`src/rtl/regfile_wb_scheduler_if.sv`:
```
// Bundle of write-back request, issue-stage hazard query and register file write signals.
// The bypass outputs exist only when REGFILE_WB_BYPASS_EN is defined.
interface regfile_wb_scheduler_if #(
    parameter int DATA_W = 32,
    parameter int ADDR_W = 4
);
    // Handshake: a requester raises *_valid with stable dest/data and holds them
    // until it sees *_ready high in the same cycle; valid&ready is the transfer.
    logic              alu_valid;
    logic              alu_ready;
    logic [ADDR_W-1:0] alu_dest;
    logic [DATA_W-1:0] alu_data;
    logic              lsu_valid;
    logic              lsu_ready;
    logic [ADDR_W-1:0] lsu_dest;
    logic [DATA_W-1:0] lsu_data;
    logic              issue_valid;
    logic [ADDR_W-1:0] issue_dest;
    logic              flush;
    logic [ADDR_W-1:0] src1_idx;
    logic [ADDR_W-1:0] src2_idx;
    logic              src1_busy;
    logic              src2_busy;
    logic              dest_busy;
    logic              rf_we;
    logic [ADDR_W-1:0] rf_waddr;
    logic [DATA_W-1:0] rf_wdata;
`ifdef REGFILE_WB_BYPASS_EN
    logic              src1_byp_en;
    logic              src2_byp_en;
    logic [DATA_W-1:0] src1_byp_data;
    logic [DATA_W-1:0] src2_byp_data;

    modport slave (
        input  alu_valid, alu_dest, alu_data, lsu_valid, lsu_dest, lsu_data,
        input  issue_valid, issue_dest, flush, src1_idx, src2_idx,
        output alu_ready, lsu_ready, src1_busy, src2_busy, dest_busy,
        output rf_we, rf_waddr, rf_wdata,
        output src1_byp_en, src2_byp_en, src1_byp_data, src2_byp_data
    );
    modport master (
        output alu_valid, alu_dest, alu_data, lsu_valid, lsu_dest, lsu_data,
        output issue_valid, issue_dest, flush, src1_idx, src2_idx,
        input  alu_ready, lsu_ready, src1_busy, src2_busy, dest_busy,
        input  rf_we, rf_waddr, rf_wdata,
        input  src1_byp_en, src2_byp_en, src1_byp_data, src2_byp_data
    );
`else
    modport slave (
        input  alu_valid, alu_dest, alu_data, lsu_valid, lsu_dest, lsu_data,
        input  issue_valid, issue_dest, flush, src1_idx, src2_idx,
        output alu_ready, lsu_ready, src1_busy, src2_busy, dest_busy,
        output rf_we, rf_waddr, rf_wdata
    );
    modport master (
        output alu_valid, alu_dest, alu_data, lsu_valid, lsu_dest, lsu_data,
        output issue_valid, issue_dest, flush, src1_idx, src2_idx,
        input  alu_ready, lsu_ready, src1_busy, src2_busy, dest_busy,
        input  rf_we, rf_waddr, rf_wdata
    );
`endif
endinterface

```
`src/rtl/regfile_wb_scheduler.sv`:
```
// Round-robin arbiter for the register file write port (ALU vs load) plus pending-write scoreboard.
// Optional same-cycle write bypass to the issue stage is enabled by REGFILE_WB_BYPASS_EN.
module regfile_wb_scheduler #(
    parameter int DATA_W = 32,
    parameter int ADDR_W = 4,
    parameter int NREG   = 16
) (
    input logic                    clk,
    input logic                    rst_n,
    regfile_wb_scheduler_if.slave  bus
);
    logic              rr_last_lsu;
    logic              grant_alu;
    logic              grant_lsu;
    logic              accept;
    logic              wr_real;
    logic [ADDR_W-1:0] sel_dest;
    logic [DATA_W-1:0] sel_data;
    logic              rf_we;
    logic [ADDR_W-1:0] rf_waddr;
    logic [DATA_W-1:0] rf_wdata;
    logic [NREG-1:0]   pending;
    logic [NREG-1:0]   pending_nxt;
    logic              byp1;
    logic              byp2;

    // Ties go to whoever was not granted last; a lone requester always wins.
    always_comb begin
        grant_alu = bus.alu_valid && (!bus.lsu_valid || rr_last_lsu);
        grant_lsu = bus.lsu_valid && !grant_alu;
        accept    = grant_alu || grant_lsu;
        sel_dest  = grant_lsu ? bus.lsu_dest : bus.alu_dest;
        sel_data  = grant_lsu ? bus.lsu_data : bus.alu_data;
        wr_real   = accept && (sel_dest != '0);
    end

    assign bus.alu_ready = grant_alu;
    assign bus.lsu_ready = grant_lsu;

    always_ff @(posedge clk or negedge rst_n) begin
        if (!rst_n) begin
            rf_we       <= 1'b0;
            rf_waddr    <= '0;
            rf_wdata    <= '0;
            rr_last_lsu <= 1'b1;
            pending     <= '0;
        end else begin
            rf_we <= wr_real;
            if (wr_real) begin
                rf_waddr <= sel_dest;
                rf_wdata <= sel_data;
            end
            if (accept) begin
                rr_last_lsu <= grant_lsu;
            end
            pending <= pending_nxt;
        end
    end

    // Order matters: retire clear, then issue set (set wins), then flush over everything.
    always_comb begin
        pending_nxt = pending;
        if (rf_we) begin
            pending_nxt[rf_waddr] = 1'b0;
        end
        if (bus.issue_valid && (bus.issue_dest != '0)) begin
            pending_nxt[bus.issue_dest] = 1'b1;
        end
        if (bus.flush) begin
            pending_nxt = '0;
        end
        pending_nxt[0] = 1'b0;
    end

    assign bus.rf_we    = rf_we;
    assign bus.rf_waddr = rf_waddr;
    assign bus.rf_wdata = rf_wdata;

`ifdef REGFILE_WB_BYPASS_EN
    assign byp1 = rf_we && (rf_waddr == bus.src1_idx) && (bus.src1_idx != '0);
    assign byp2 = rf_we && (rf_waddr == bus.src2_idx) && (bus.src2_idx != '0);
    assign bus.src1_byp_en   = byp1;
    assign bus.src2_byp_en   = byp2;
    assign bus.src1_byp_data = rf_wdata;
    assign bus.src2_byp_data = rf_wdata;
`else
    assign byp1 = 1'b0;
    assign byp2 = 1'b0;
`endif

    assign bus.src1_busy = pending[bus.src1_idx] && !byp1;
    assign bus.src2_busy = pending[bus.src2_idx] && !byp2;
    assign bus.dest_busy = pending[bus.issue_dest];
endmodule

```
`src/flat_wrapper.sv`:
```
// flat-port wrapper written by rule: the top's interface ports become plain ports
module regfile_wb_scheduler_flat 
#(
    parameter int DATA_W = 32,
    parameter int ADDR_W = 4,
    parameter int NREG   = 16
)
  (clk, rst_n, bus_alu_valid, bus_alu_dest, bus_alu_data, bus_lsu_valid, bus_lsu_dest, bus_lsu_data, bus_issue_valid, bus_issue_dest, bus_flush, bus_src1_idx, bus_src2_idx, bus_alu_ready, bus_lsu_ready, bus_src1_busy, bus_src2_busy, bus_dest_busy, bus_rf_we, bus_rf_waddr, bus_rf_wdata);
  regfile_wb_scheduler_if #(.DATA_W(DATA_W), .ADDR_W(ADDR_W)) bus_i ();
  input logic clk;
  input logic rst_n;
  input wire logic [$bits(bus_i.alu_valid)-1:0] bus_alu_valid;
  input wire logic [$bits(bus_i.alu_dest)-1:0] bus_alu_dest;
  input wire logic [$bits(bus_i.alu_data)-1:0] bus_alu_data;
  input wire logic [$bits(bus_i.lsu_valid)-1:0] bus_lsu_valid;
  input wire logic [$bits(bus_i.lsu_dest)-1:0] bus_lsu_dest;
  input wire logic [$bits(bus_i.lsu_data)-1:0] bus_lsu_data;
  input wire logic [$bits(bus_i.issue_valid)-1:0] bus_issue_valid;
  input wire logic [$bits(bus_i.issue_dest)-1:0] bus_issue_dest;
  input wire logic [$bits(bus_i.flush)-1:0] bus_flush;
  input wire logic [$bits(bus_i.src1_idx)-1:0] bus_src1_idx;
  input wire logic [$bits(bus_i.src2_idx)-1:0] bus_src2_idx;
  output wire logic [$bits(bus_i.alu_ready)-1:0] bus_alu_ready;
  output wire logic [$bits(bus_i.lsu_ready)-1:0] bus_lsu_ready;
  output wire logic [$bits(bus_i.src1_busy)-1:0] bus_src1_busy;
  output wire logic [$bits(bus_i.src2_busy)-1:0] bus_src2_busy;
  output wire logic [$bits(bus_i.dest_busy)-1:0] bus_dest_busy;
  output wire logic [$bits(bus_i.rf_we)-1:0] bus_rf_we;
  output wire logic [$bits(bus_i.rf_waddr)-1:0] bus_rf_waddr;
  output wire logic [$bits(bus_i.rf_wdata)-1:0] bus_rf_wdata;
  assign bus_i.alu_valid = bus_alu_valid;
  assign bus_i.alu_dest = bus_alu_dest;
  assign bus_i.alu_data = bus_alu_data;
  assign bus_i.lsu_valid = bus_lsu_valid;
  assign bus_i.lsu_dest = bus_lsu_dest;
  assign bus_i.lsu_data = bus_lsu_data;
  assign bus_i.issue_valid = bus_issue_valid;
  assign bus_i.issue_dest = bus_issue_dest;
  assign bus_i.flush = bus_flush;
  assign bus_i.src1_idx = bus_src1_idx;
  assign bus_i.src2_idx = bus_src2_idx;
  assign bus_alu_ready = bus_i.alu_ready;
  assign bus_lsu_ready = bus_i.lsu_ready;
  assign bus_src1_busy = bus_i.src1_busy;
  assign bus_src2_busy = bus_i.src2_busy;
  assign bus_dest_busy = bus_i.dest_busy;
  assign bus_rf_we = bus_i.rf_we;
  assign bus_rf_waddr = bus_i.rf_waddr;
  assign bus_rf_wdata = bus_i.rf_wdata;
  regfile_wb_scheduler #(.DATA_W(DATA_W), .ADDR_W(ADDR_W), .NREG(NREG)) u_core (.clk(clk), .rst_n(rst_n), .bus(bus_i));
endmodule
```
`config.mk`:
```
export PLATFORM = asap7
export DESIGN_NAME = regfile_wb_scheduler_flat
export DESIGN_NICKNAME = d
export VERILOG_FILES = /design/src/rtl/regfile_wb_scheduler_if.sv /design/src/rtl/regfile_wb_scheduler.sv /design/src/flat_wrapper.sv
export SDC_FILE = /design/constraint.sdc
export NUM_CORES = 1
export LEC_CHECK = 0
export CORE_ASPECT_RATIO = 1.75
export CORE_MARGIN = 1
export CORE_UTILIZATION = 60
export CORNER = BC
export DETAILED_ROUTE_END_ITERATION = 16
export DONT_BUFFER_PORTS = 1
export PLACE_DENSITY = 0.78
export SLEW_MARGIN = 20
export SYNTH_ARGS = -nofsm -noshare
export SYNTH_HDL_FRONTEND = slang
export SYNTH_SLANG_ARGS = --single-unit
```
`constraint.sdc`:
```
# times in ps, capacitances in fF
create_clock -name clk -period 360 [get_ports clk]
set_input_delay 18 -clock clk [delete_from_list [all_inputs] [get_ports clk]]
set_output_delay 18 -clock clk [all_outputs]
set_load 0.5 [all_outputs]
```
==> flow_summary.ini, run 1 <==
[pwr]
comb_power_share = 0.370
p_sw_frac = 0.350
pwr-share-seq = 0.408
power_frac_clock = 0.222
power.density_nw_per_um2 = 8170
power.switching_mw = 0.192
intPower_mw = 0.357
p_leak_nw = 32.4
peakVddDrop_v = 0.00292

[die]
core-area_um2 = 84.6
start_util = 0.608
fp.dieArea_um2 = 128
row_count = 45
die-height_um = 14.3
die-width_um = 9.00
pin_count = 132

[detailed_routing]
wl_per_cell_um = 2.01
drt_iter0_drc = 117
via_count = 4743
route.final.wire_length_mm = 1.43
via_per_inst = 6.69
drcViolationCount = 0
firstDrtPassIters = 4
ant_nets = 0

[sta]
fmaxAchievable_mhz = 3520
fin_skew_ps = 3.30
setup_tns_ps = 0
slew_headroom = 0.415
final-setup-viol-count = 0
worst_slew_pin_slew_ps = 187
timing.final.crit_period_ps = 284
finalHoldViolations = 0
finalCritPeriodShare = 0.789
hold_ws_ps = 0.455
slew_viol_final = 0
rsz0062_at_grt = no

[setup_path]
r2r-end = u_core.bus.rf_wdata[28]
crit_type = flip-flop to flip-flop
worst-endpoint-arrival_ps = 316
rrSetupSlack_ps = 76
cp-start-kind = flip-flop
cp-startpoint = u_core.rr_last_lsu
worstPathMaxFanout = 35
rr_worst_depth = 10
endpoint = u_core.bus.rf_wdata[28]
reg2reg_from = u_core.rr_last_lsu
worstSetupEndpointType = flip-flop
required_ps = 392

[worst_hold_path]
hold_start = bus_alu_data[25]
hold_path_class = primary input to flip-flop

[cts]
clockBufferDepth = 2
cts_tree = built
clk_pin_slew_ps = 22
cts-root-buf = BUFx4
htreeDepth = 2
clk_latency_ps = 44
cts.sinks = 53
postCtsSetupRepairBufs = 0
cts_buffers = 5

[status]
run_status = completed

[synthesis]
yosys_warnings = 1
ys_seq_area_frac = 0.390
syn_area_per_cell_um2 = 0.123
ys_top_cells_by_area = DFFASRHQNx1 (39%), OA211x2 (13%), NAND2x1 (11%)
syn-cell-area_um2 = 51.5
synth_simple_gate_area_frac = 0.192
synthAdderAreaFrac = 0
synth-main-ff-cell = DFFASRHQNx1
synth_top_area_frac = 0.390
yosysUniqueCellTypes = 25
synthXorXnorAreaFrac = 0
ys_seq_elements = 53
synth_compound_area_frac = 0.294
synth_comb_area_leader = compound AO/OA/AOI/OAI gates
synthArstFlopShare = 1.00
synth_area_leader_cell = DFFASRHQNx1
syn_inst = 417

[finish]
final_common_cell = BUFx2
area_growth_pct = 30.5
n_fill_cell = 376
drive_gt1_frac = 0.420
layout_common_cells = BUFx2 (163), INVx1 (92), NAND2x1 (63)
antennaDiodeCount = 0
nets = 708

[global_routing]
overflow = 0
grt_pass1_wl_mm = 1.98
grt_pass1_vias = 4225
grt_use_total = 0.122
grt_start_max_net_pins = 71

[place]
globalplace.congestion = 0.587
hpwl_um = 846
port_buffers = 0

[flow_run]
max_cap_viol_count = 0
worst min path at each step:
stage | end | slack [ps] | cells past startpoint
floorplan | u_core.rr_last_lsu | -8 | 0
global placement | u_core.bus.rf_wdata[4] | 2 | 0
detailed placement | u_core.bus.rf_wdata[9] | 2 | 0
CTS | u_core.rr_last_lsu | -14 | 3
global route | u_core.bus.rf_wdata[25] | -0.2 | 4
finish | u_core.bus.rf_wdata[25] | 0.5 | 4
registers in the layout (all words and copies together), names as in the netlist:
name,cells
u_core.bus.rf_we,1
u_core.pending,15
u_core.bus.rf_waddr,4
u_core.rr_last_lsu,1
u_core.bus.rf_wdata,32
through the flow:
| step | cells | total power, mW | utilization | cell area (um2) | worst slack [ps] |
|---|---|---|---|---|---|
| 4_1_cts | 660 | 0.519 | 0.752 | 63.6 | 93.5 |
| 6_report | 709 | 0.549 | 0.794 | 67.2 | 76.0 |
| 3_5_place_dp | 539 | 0.355 | 0.645 | 54.6 | 122 |
| 5_1_grt | 709 | 0.561 | 0.794 | 67.2 | 71.9 |
| 2_1_floorplan | 469 | 0.352 | - | 53.8 | 154 |
| 3_3_place_gp | 539 | 0.353 | 0.645 | 54.6 | 125 |
kinds of logic after synthesis:
group	count (synthesis)
AOI/OAI and AO/OA	134
DFF	53
buffers and inverters	118
other	1
and+or+nand+nor	111
power groups by stage:
stage	Combinational, mW	Clock [mW]	Sequential [mW]
floorplan	0.127	0	0.225
global placement	0.125	0	0.227
detailed placement	0.127	0	0.228
CTS	0.175	0.121	0.223
global route	0.210	0.125	0.225
finish	0.203	0.122	0.224
layout make-up:
type	count	area, um2	area share
Clock buffer	7	0.758	0.0113
Clock inverter	1	0.0729	0.00108
Inverter	96	4.36	0.0649
Multi-Input combinational cell	245	25.0	0.372
Sequential cell	53	20.1	0.299
Tap cell	90	2.62	0.0390
Tie cell	53	2.32	0.0345
Timing Repair Buffer	164	12.0	0.178
layer usage:
layer | vias to the layer above | routed length [um] | track usage
M3 | 469 | 802 | 0.281
M4 | 99 | 184 | 0.0514
M1 | 1711 | - | -
M2 | 2464 | 355 | 0.204
M5 | 0 | 82 | 0.0545
M6 | 0 | 0 | 0
M7 | - | 0 | 0
repair_timing:
item | 4_1_cts | 5_1_grt
gates resized for setup | 0 | 0
hold buffers | 113 | 49
endpoints found under the hold margin | 105 | 13
cell usage after synthesis, drive strengths merged (2+ instances only):
library cell  instances
OR2                   2
OR4                   4
AO21                 16
AND2                  7
OR3                   9
NOR2                 10
AO22                  2
OA211                56
BUF                  22
AND4                  3
AOI21                43
NAND2                64
INV                  96
OA21                 15
DFFASRHQN            53
AND3                 12
worst max-delay path: stages, from the launching register on:
cell and delay (ps):
DFFASRHQNx1 51, INVx3 13, AO21x2 24, INVx5 7, OA21x2 19, NAND2x2 40, INVx5 30, OA211x2 39
BUFx2 16, AOI21x1 9, BUFx2 15
Note: power is estimated with default switching activity, not from simulation.
==> run 2, diff against run 1 <==
==> constraint.sdc (replaced) <==
# times in ps, capacitances in fF
create_clock -name clk -period 280 [get_ports clk]
set_input_delay 14 -clock clk [delete_from_list [all_inputs] [get_ports clk]]
set_output_delay 14 -clock clk [all_outputs]
set_load 0.5 [all_outputs]
==> run 2 against run 1 <==
  * Setup slack got worse by 46 ps
  * Via count fell by 0.17%
  * Total power rose by 26%
  * Maximum frequency rose by 14%
  * Sequential power rose by 29%
  * Core utilization rose by 0.53 points
  * Clock power rose by 16%
  * Sequential cell count did not move
  * Combinational power rose by 30%
  * Final cell count rose by 0.85%
  * Cell area rose by 0.67%
  * Largest power group unchanged
==> flow_summary.ini, run 2 (same netlist as run 1, synthesis figures left out) <==
[cts]
cts_tree = built
cts_buffers = 5
clk_latency_ps = 43
clk_pin_slew_ps = 20
htreeDepth = 2
cts.sinks = 53
postCtsSetupRepairBufs = 0
cts_resized = 0
cts-root-buf = BUFx4
clockBufferDepth = 2

[sta]
slew_viol_final = 0
fmaxAchievable_mhz = 4000
setup_tns_ps = 0
worst_slew_pin_slew_ps = 193
rsz0062_at_grt = no
finalHoldViolations = 0
finalCritPeriodShare = 0.892
slew_headroom = 0.398
setup_ws_ps = 30.2
timing.final.crit_period_ps = 250
final-setup-viol-count = 0
fin_skew_ps = 2.35

[setup_path]
worstPathMaxFanout = 68
crit_slowest_cell = DFFASRHQNx1
required_ps = 311
worstSetupEndpointType = flip-flop
path_common_cell = BUFx2
cp-start-kind = flip-flop
crit_type = flip-flop to flip-flop
worst-endpoint-arrival_ps = 281
cp_slowest_stage_delay_ps = 48
path_cells = INVx3 > AO21x2 > BUFx6f > NAND2x1 > BUFx2 > OA211x2 > BUFx2 > AOI21x1 > BUFx2

[finish]
largestRegisters = u_core.bus.rf_wdata: 32 flops, u_core.pending: 15 flops, u_core.bus.rf_waddr: 4 flops
regMostFlops = u_core.bus.rf_wdata
final_cells = 715
nets = 714
final_common_cell = BUFx2
stdcell_area_um2 = 67.7
layout_common_cells = BUFx2 (171), INVx1 (92), NAND2x1 (63)
antennaDiodeCount = 0
drive_gt1_frac = 0.426
largest_reg_flops = 32
area_growth_pct = 31.4

[place]
preCtsSetupSlack_ps = 82.6
port_buffers = 0
globalplace.congestion = 0.584
place_area_um2 = 54.7
hpwl_um = 870
dp.cells = 539

[detailed_routing]
wl_per_cell_um = 1.96
drt_iter0_drc = 58
dr_wl_m4_um = 180
m3WireLength_um = 763
ant_nets = 0
routedLengthm2_um = 339
via_per_inst = 6.62
route.final.wire_length_mm = 1.40
drcViolationCount = 0
firstDrtPassIters = 4
via_count = 4735

[worst_hold_path]
hold_path_class = primary input to flip-flop

[die]
pin_count = 132
core-area_um2 = 84.6
die-height_um = 14.3
fp.dieArea_um2 = 128
row_count = 45
start_util = 0.608
die-width_um = 9.00

[global_routing]
grt_start_max_net_pins = 69
grt_pass1_vias = 4301
grt_pass1_wl_mm = 1.93
overflow = 0
grt_use_total = 0.120

[pwr]
peakVddDrop_v = 0.00335
p_leak_nw = 32.7
power.density_nw_per_um2 = 10300
power_mw = 0.694

[flow_run]
max_cap_viol_count = 0

[status]
run_status = completed
==> run 2: cell types whose count changed in the layout (fill, tap and decap cells not counted) <==
cell	before	now
BUFx6f	0	2
BUFx3	2	0
INVx3	2	1
BUFx8	1	0
BUFx2	163	171
==> run 2: worst max-delay path, delay by kind of cell (launching register included) <==
family / cells / cell delay [ps]
buffers and inverters: 5 / 90
and+or+nand+nor: 1 / 11
DFF: 1 / 48
AOI/OAI and AO/OA: 3 / 60
==> run 2: metal layers <==
layer	share of wire	vias to the layer above	track usage
M1	-	1723	-
M2	0.24	2465	0.197
M3	0.54	432	0.269
M4	0.13	109	0.0441
M5	0.081	4	0.0698
M6	0	2	0
M7	0.0014	-	0
==> run 2: power breakdown <==
part	internal [mW]	switching, mW	total [mW]
Sequential	0.258	0.0304	0.288
Combinational	0.138	0.126	0.263
Clock	0.0568	0.0852	0.142
==> run 2: path summary, 6_finish.rpt <==
check                                         from                       to  slack (ps)  depth (start not counted)
max in group asynchronous                    rst_n       u_core.rr_last_lsu         200                          2
setup / recovery                u_core.rr_last_lsu   u_core.bus.rf_wdata[1]          30                          9
hold / removal                     bus_issue_valid       u_core.pending[14]           2                          3
hold reg to reg            u_core.bus.rf_wdata[12]  u_core.bus.rf_wdata[12]          51                          2
setup reg to reg                u_core.rr_last_lsu   u_core.bus.rf_wdata[1]          30                          9
min in group asynchronous                    rst_n   u_core.bus.rf_wdata[9]           7                          2
==> run 2: final cells by class <==
class / count / area [um2]
well taps: 90 / 2.62
tie cells: 53 / 2.32
fillers: 383 / 17.0
multi-input cells: 245 / 25.0
repair buffers: 170 / 12.5
inverters: 96 / 4.36
clock buffers: 8 / 0.729
flip-flops and latches: 53 / 20.1
==> run 2: repair_timing <==
item | 4_1_cts | 5_1_grt
hold buffers | 113 | 55
endpoints found under the setup margin | 0 | 0
endpoints found under the hold margin | 105 | 18
==> run 2: stage by stage <==
step | hold slack [ps] | utilization
after floorplan | -11.8 | -
after CTS | -17.3 | 0.752
final | 2.02 | 0.799
after global placement | -1.81 | 0.646
after detailed placement | -2.00 | 0.646
after global routing | 1.42 | 0.799
==> run 3, diff against run 2 <==
--- a/config.mk
+++ b/config.mk
@@ -7,11 +7,11 @@
 export LEC_CHECK = 0
 export CORE_ASPECT_RATIO = 1.75
 export CORE_MARGIN = 1
-export CORE_UTILIZATION = 60
+export CORE_UTILIZATION = 55
 export CORNER = BC
 export DETAILED_ROUTE_END_ITERATION = 16
 export DONT_BUFFER_PORTS = 1
-export PLACE_DENSITY = 0.78
+export PLACE_DENSITY = 0.73
 export SLEW_MARGIN = 20
 export SYNTH_ARGS = -nofsm -noshare
 export SYNTH_HDL_FRONTEND = slang
==> run 3 against run 2 <==
  * Wire length is 9.3% lower
  * Combinational power hardly changed
  * Clock skew rose by 1.1 ps
  * Count of clock-buffer cells in the layout decreased by 1
  * Hold slack gained 0.81 ps
  * Sequential share of layout area fell by 0.13 points
  * Global-route usage is 1.1 points lower
  * Final cell count is 0.84% higher
  * Total power is 1.2% higher
  * Sequential cell count stayed put
  * Register-to-register slack got worse by 19 ps
  * Largest cell class unchanged
==> flow_summary.ini, run 3 (same netlist as run 1, synthesis figures left out) <==
[setup_path]
crit_slowest_cell = DFFASRHQNx1
worst-endpoint-arrival_ps = 301
reg2reg_from = u_core.rr_last_lsu
required_ps = 312
worstPathMaxFanout = 35
crit_type = flip-flop to flip-flop
cp-startpoint = u_core.rr_last_lsu
cp_slowest_stage_delay_ps = 48
path_cells = INVx3 > AO21x2 > INVx5 > OA21x2 > NAND2x2 > INVx5 > OA211x2 > BUFx2 > AOI21x1 > BUFx2
worstSetupEndpointType = flip-flop
cp-start-kind = flip-flop
r2r-end = u_core.bus.rf_wdata[28]
rrSetupSlack_ps = 11
rr_worst_depth = 10

[sta]
final-setup-viol-count = 0
finalHoldViolations = 0
worst_slew_pin_slew_ps = 186
setup_tns_ps = 0
timing.final.crit_period_ps = 269
finalCritPeriodShare = 0.959
slew_headroom = 0.419
slew_viol_final = 0
fmaxAchievable_mhz = 3720
hold_ws_ps = 2.83
rsz0062_at_grt = no
fin_skew_ps = 3.44

[die]
die-height_um = 14.8
row_count = 47
die-width_um = 9.31
start_util = 0.561
pin_count = 132
fp.dieArea_um2 = 138
core-area_um2 = 91.8

[detailed_routing]
firstDrtPassIters = 4
route.final.wire_length_mm = 1.27
via_count = 4542
via_per_inst = 6.30
drt_iter0_drc = 66
wl_per_cell_um = 1.76
drcViolationCount = 0
ant_nets = 0

[place]
place_area_um2 = 54.7
globalplace.congestion = 0.558
port_buffers = 0
hpwl_um = 867

[pwr]
peakVddDrop_v = 0.00326
power_mw = 0.702
p_leak_nw = 32.9
power.density_nw_per_um2 = 10300

[finish]
antennaDiodeCount = 0
final_common_cell = BUFx2
largest_reg_flops = 32
layout_common_cells = BUFx2 (171), INVx1 (92), NAND2x1 (63)
largestRegisters = u_core.bus.rf_wdata: 32 flops, u_core.pending: 15 flops, u_core.bus.rf_waddr: 4 flops
area_growth_pct = 32.0
drive_gt1_frac = 0.427
nets = 716
regMostFlops = u_core.bus.rf_wdata
stdcell_area_um2 = 68.0

[global_routing]
grt_pass1_vias = 4304
grt_start_max_net_pins = 71
grt_pass1_wl_mm = 1.91
grt_use_total = 0.109
overflow = 0

[cts]
cts_resized = 0
cts_tree = built
cts_buffers = 5
htreeDepth = 2
cts.sinks = 53
cts-root-buf = BUFx4
clk_latency_ps = 45
clk_pin_slew_ps = 21
clockBufferDepth = 2

[worst_hold_path]
hold_start = bus_issue_valid
holdPathStages = 3
whs_endpoint = u_core.pending[14]
hold_path_class = primary input to flip-flop

[status]
run_status = completed

[flow_run]
max_cap_viol_count = 0
[run 3: changes by cell type in the layout (fill, tap and decap cells not counted)]
cell / before / now
BUFx6f: 2 / 1
BUFx8: 0 / 1
INVx3: 1 / 2
BUFx3: 0 / 1
[run 3: metrics by stage]
step,utilization,setup slack (ps),std cells
finish,0.740,11.4,721
global route,0.740,8.16,721
CTS,0.696,22.8,665
detailed placement,0.596,49.7,543
global placement,0.596,55.3,543
floorplan,-,74.0,469
[run 3: how the worst max path moves through the flow]
stage,end,slack (ps)
CTS,u_core.bus.rf_wdata[29],23
global route,u_core.bus.rf_wdata[4],8
finish,u_core.bus.rf_wdata[28],11
detailed placement,u_core.bus.rf_wdata[28],50
floorplan,u_core.bus.rf_waddr[3],74
global placement,u_core.bus.rf_wdata[24],55
[run 3: cell type report]
cell class                 instances  area, um2
tie                               53       2.32
multi-input combinational        245       25.0
timing repair buffer             172       12.6
tap                               94       2.74
clock inverter                     1     0.0729
sequential                        53       20.1
clock buffer                       7      0.758
inverter                          96       4.36
fill                             456       23.9
[run 3: critical path: cells and delay by family (launching register included)]
kind,cells,cell delay (ps)
buffers and inverters,5,71
and+or+nand+nor,1,30
DFF,1,48
AOI/OAI and AO/OA,4,90
[run 3: power by group]
part           total [mW]  internal (mW)  switching (mW)
registers           0.287          0.258          0.0296
logic               0.260          0.138           0.122
clock network       0.155         0.0657          0.0889
total               0.702          0.462           0.240
[run 3: layer usage]
layer | GRT usage | vias up | routed length (um)
M2 | 0.179 | 2399 | 333
M1 | - | 1727 | -
M4 | 0.0456 | 85 | 142
M3 | 0.255 | 331 | 711
M5 | 0.0501 | 0 | 83
M7 | 0 | - | 0
M6 | 0 | 0 | 0
[run 3: timing repair]
item / in CTS / in global routing
endpoints found under the hold margin: 105 / 16
hold buffers: 114 / 56
setup buffers: 0 / 0
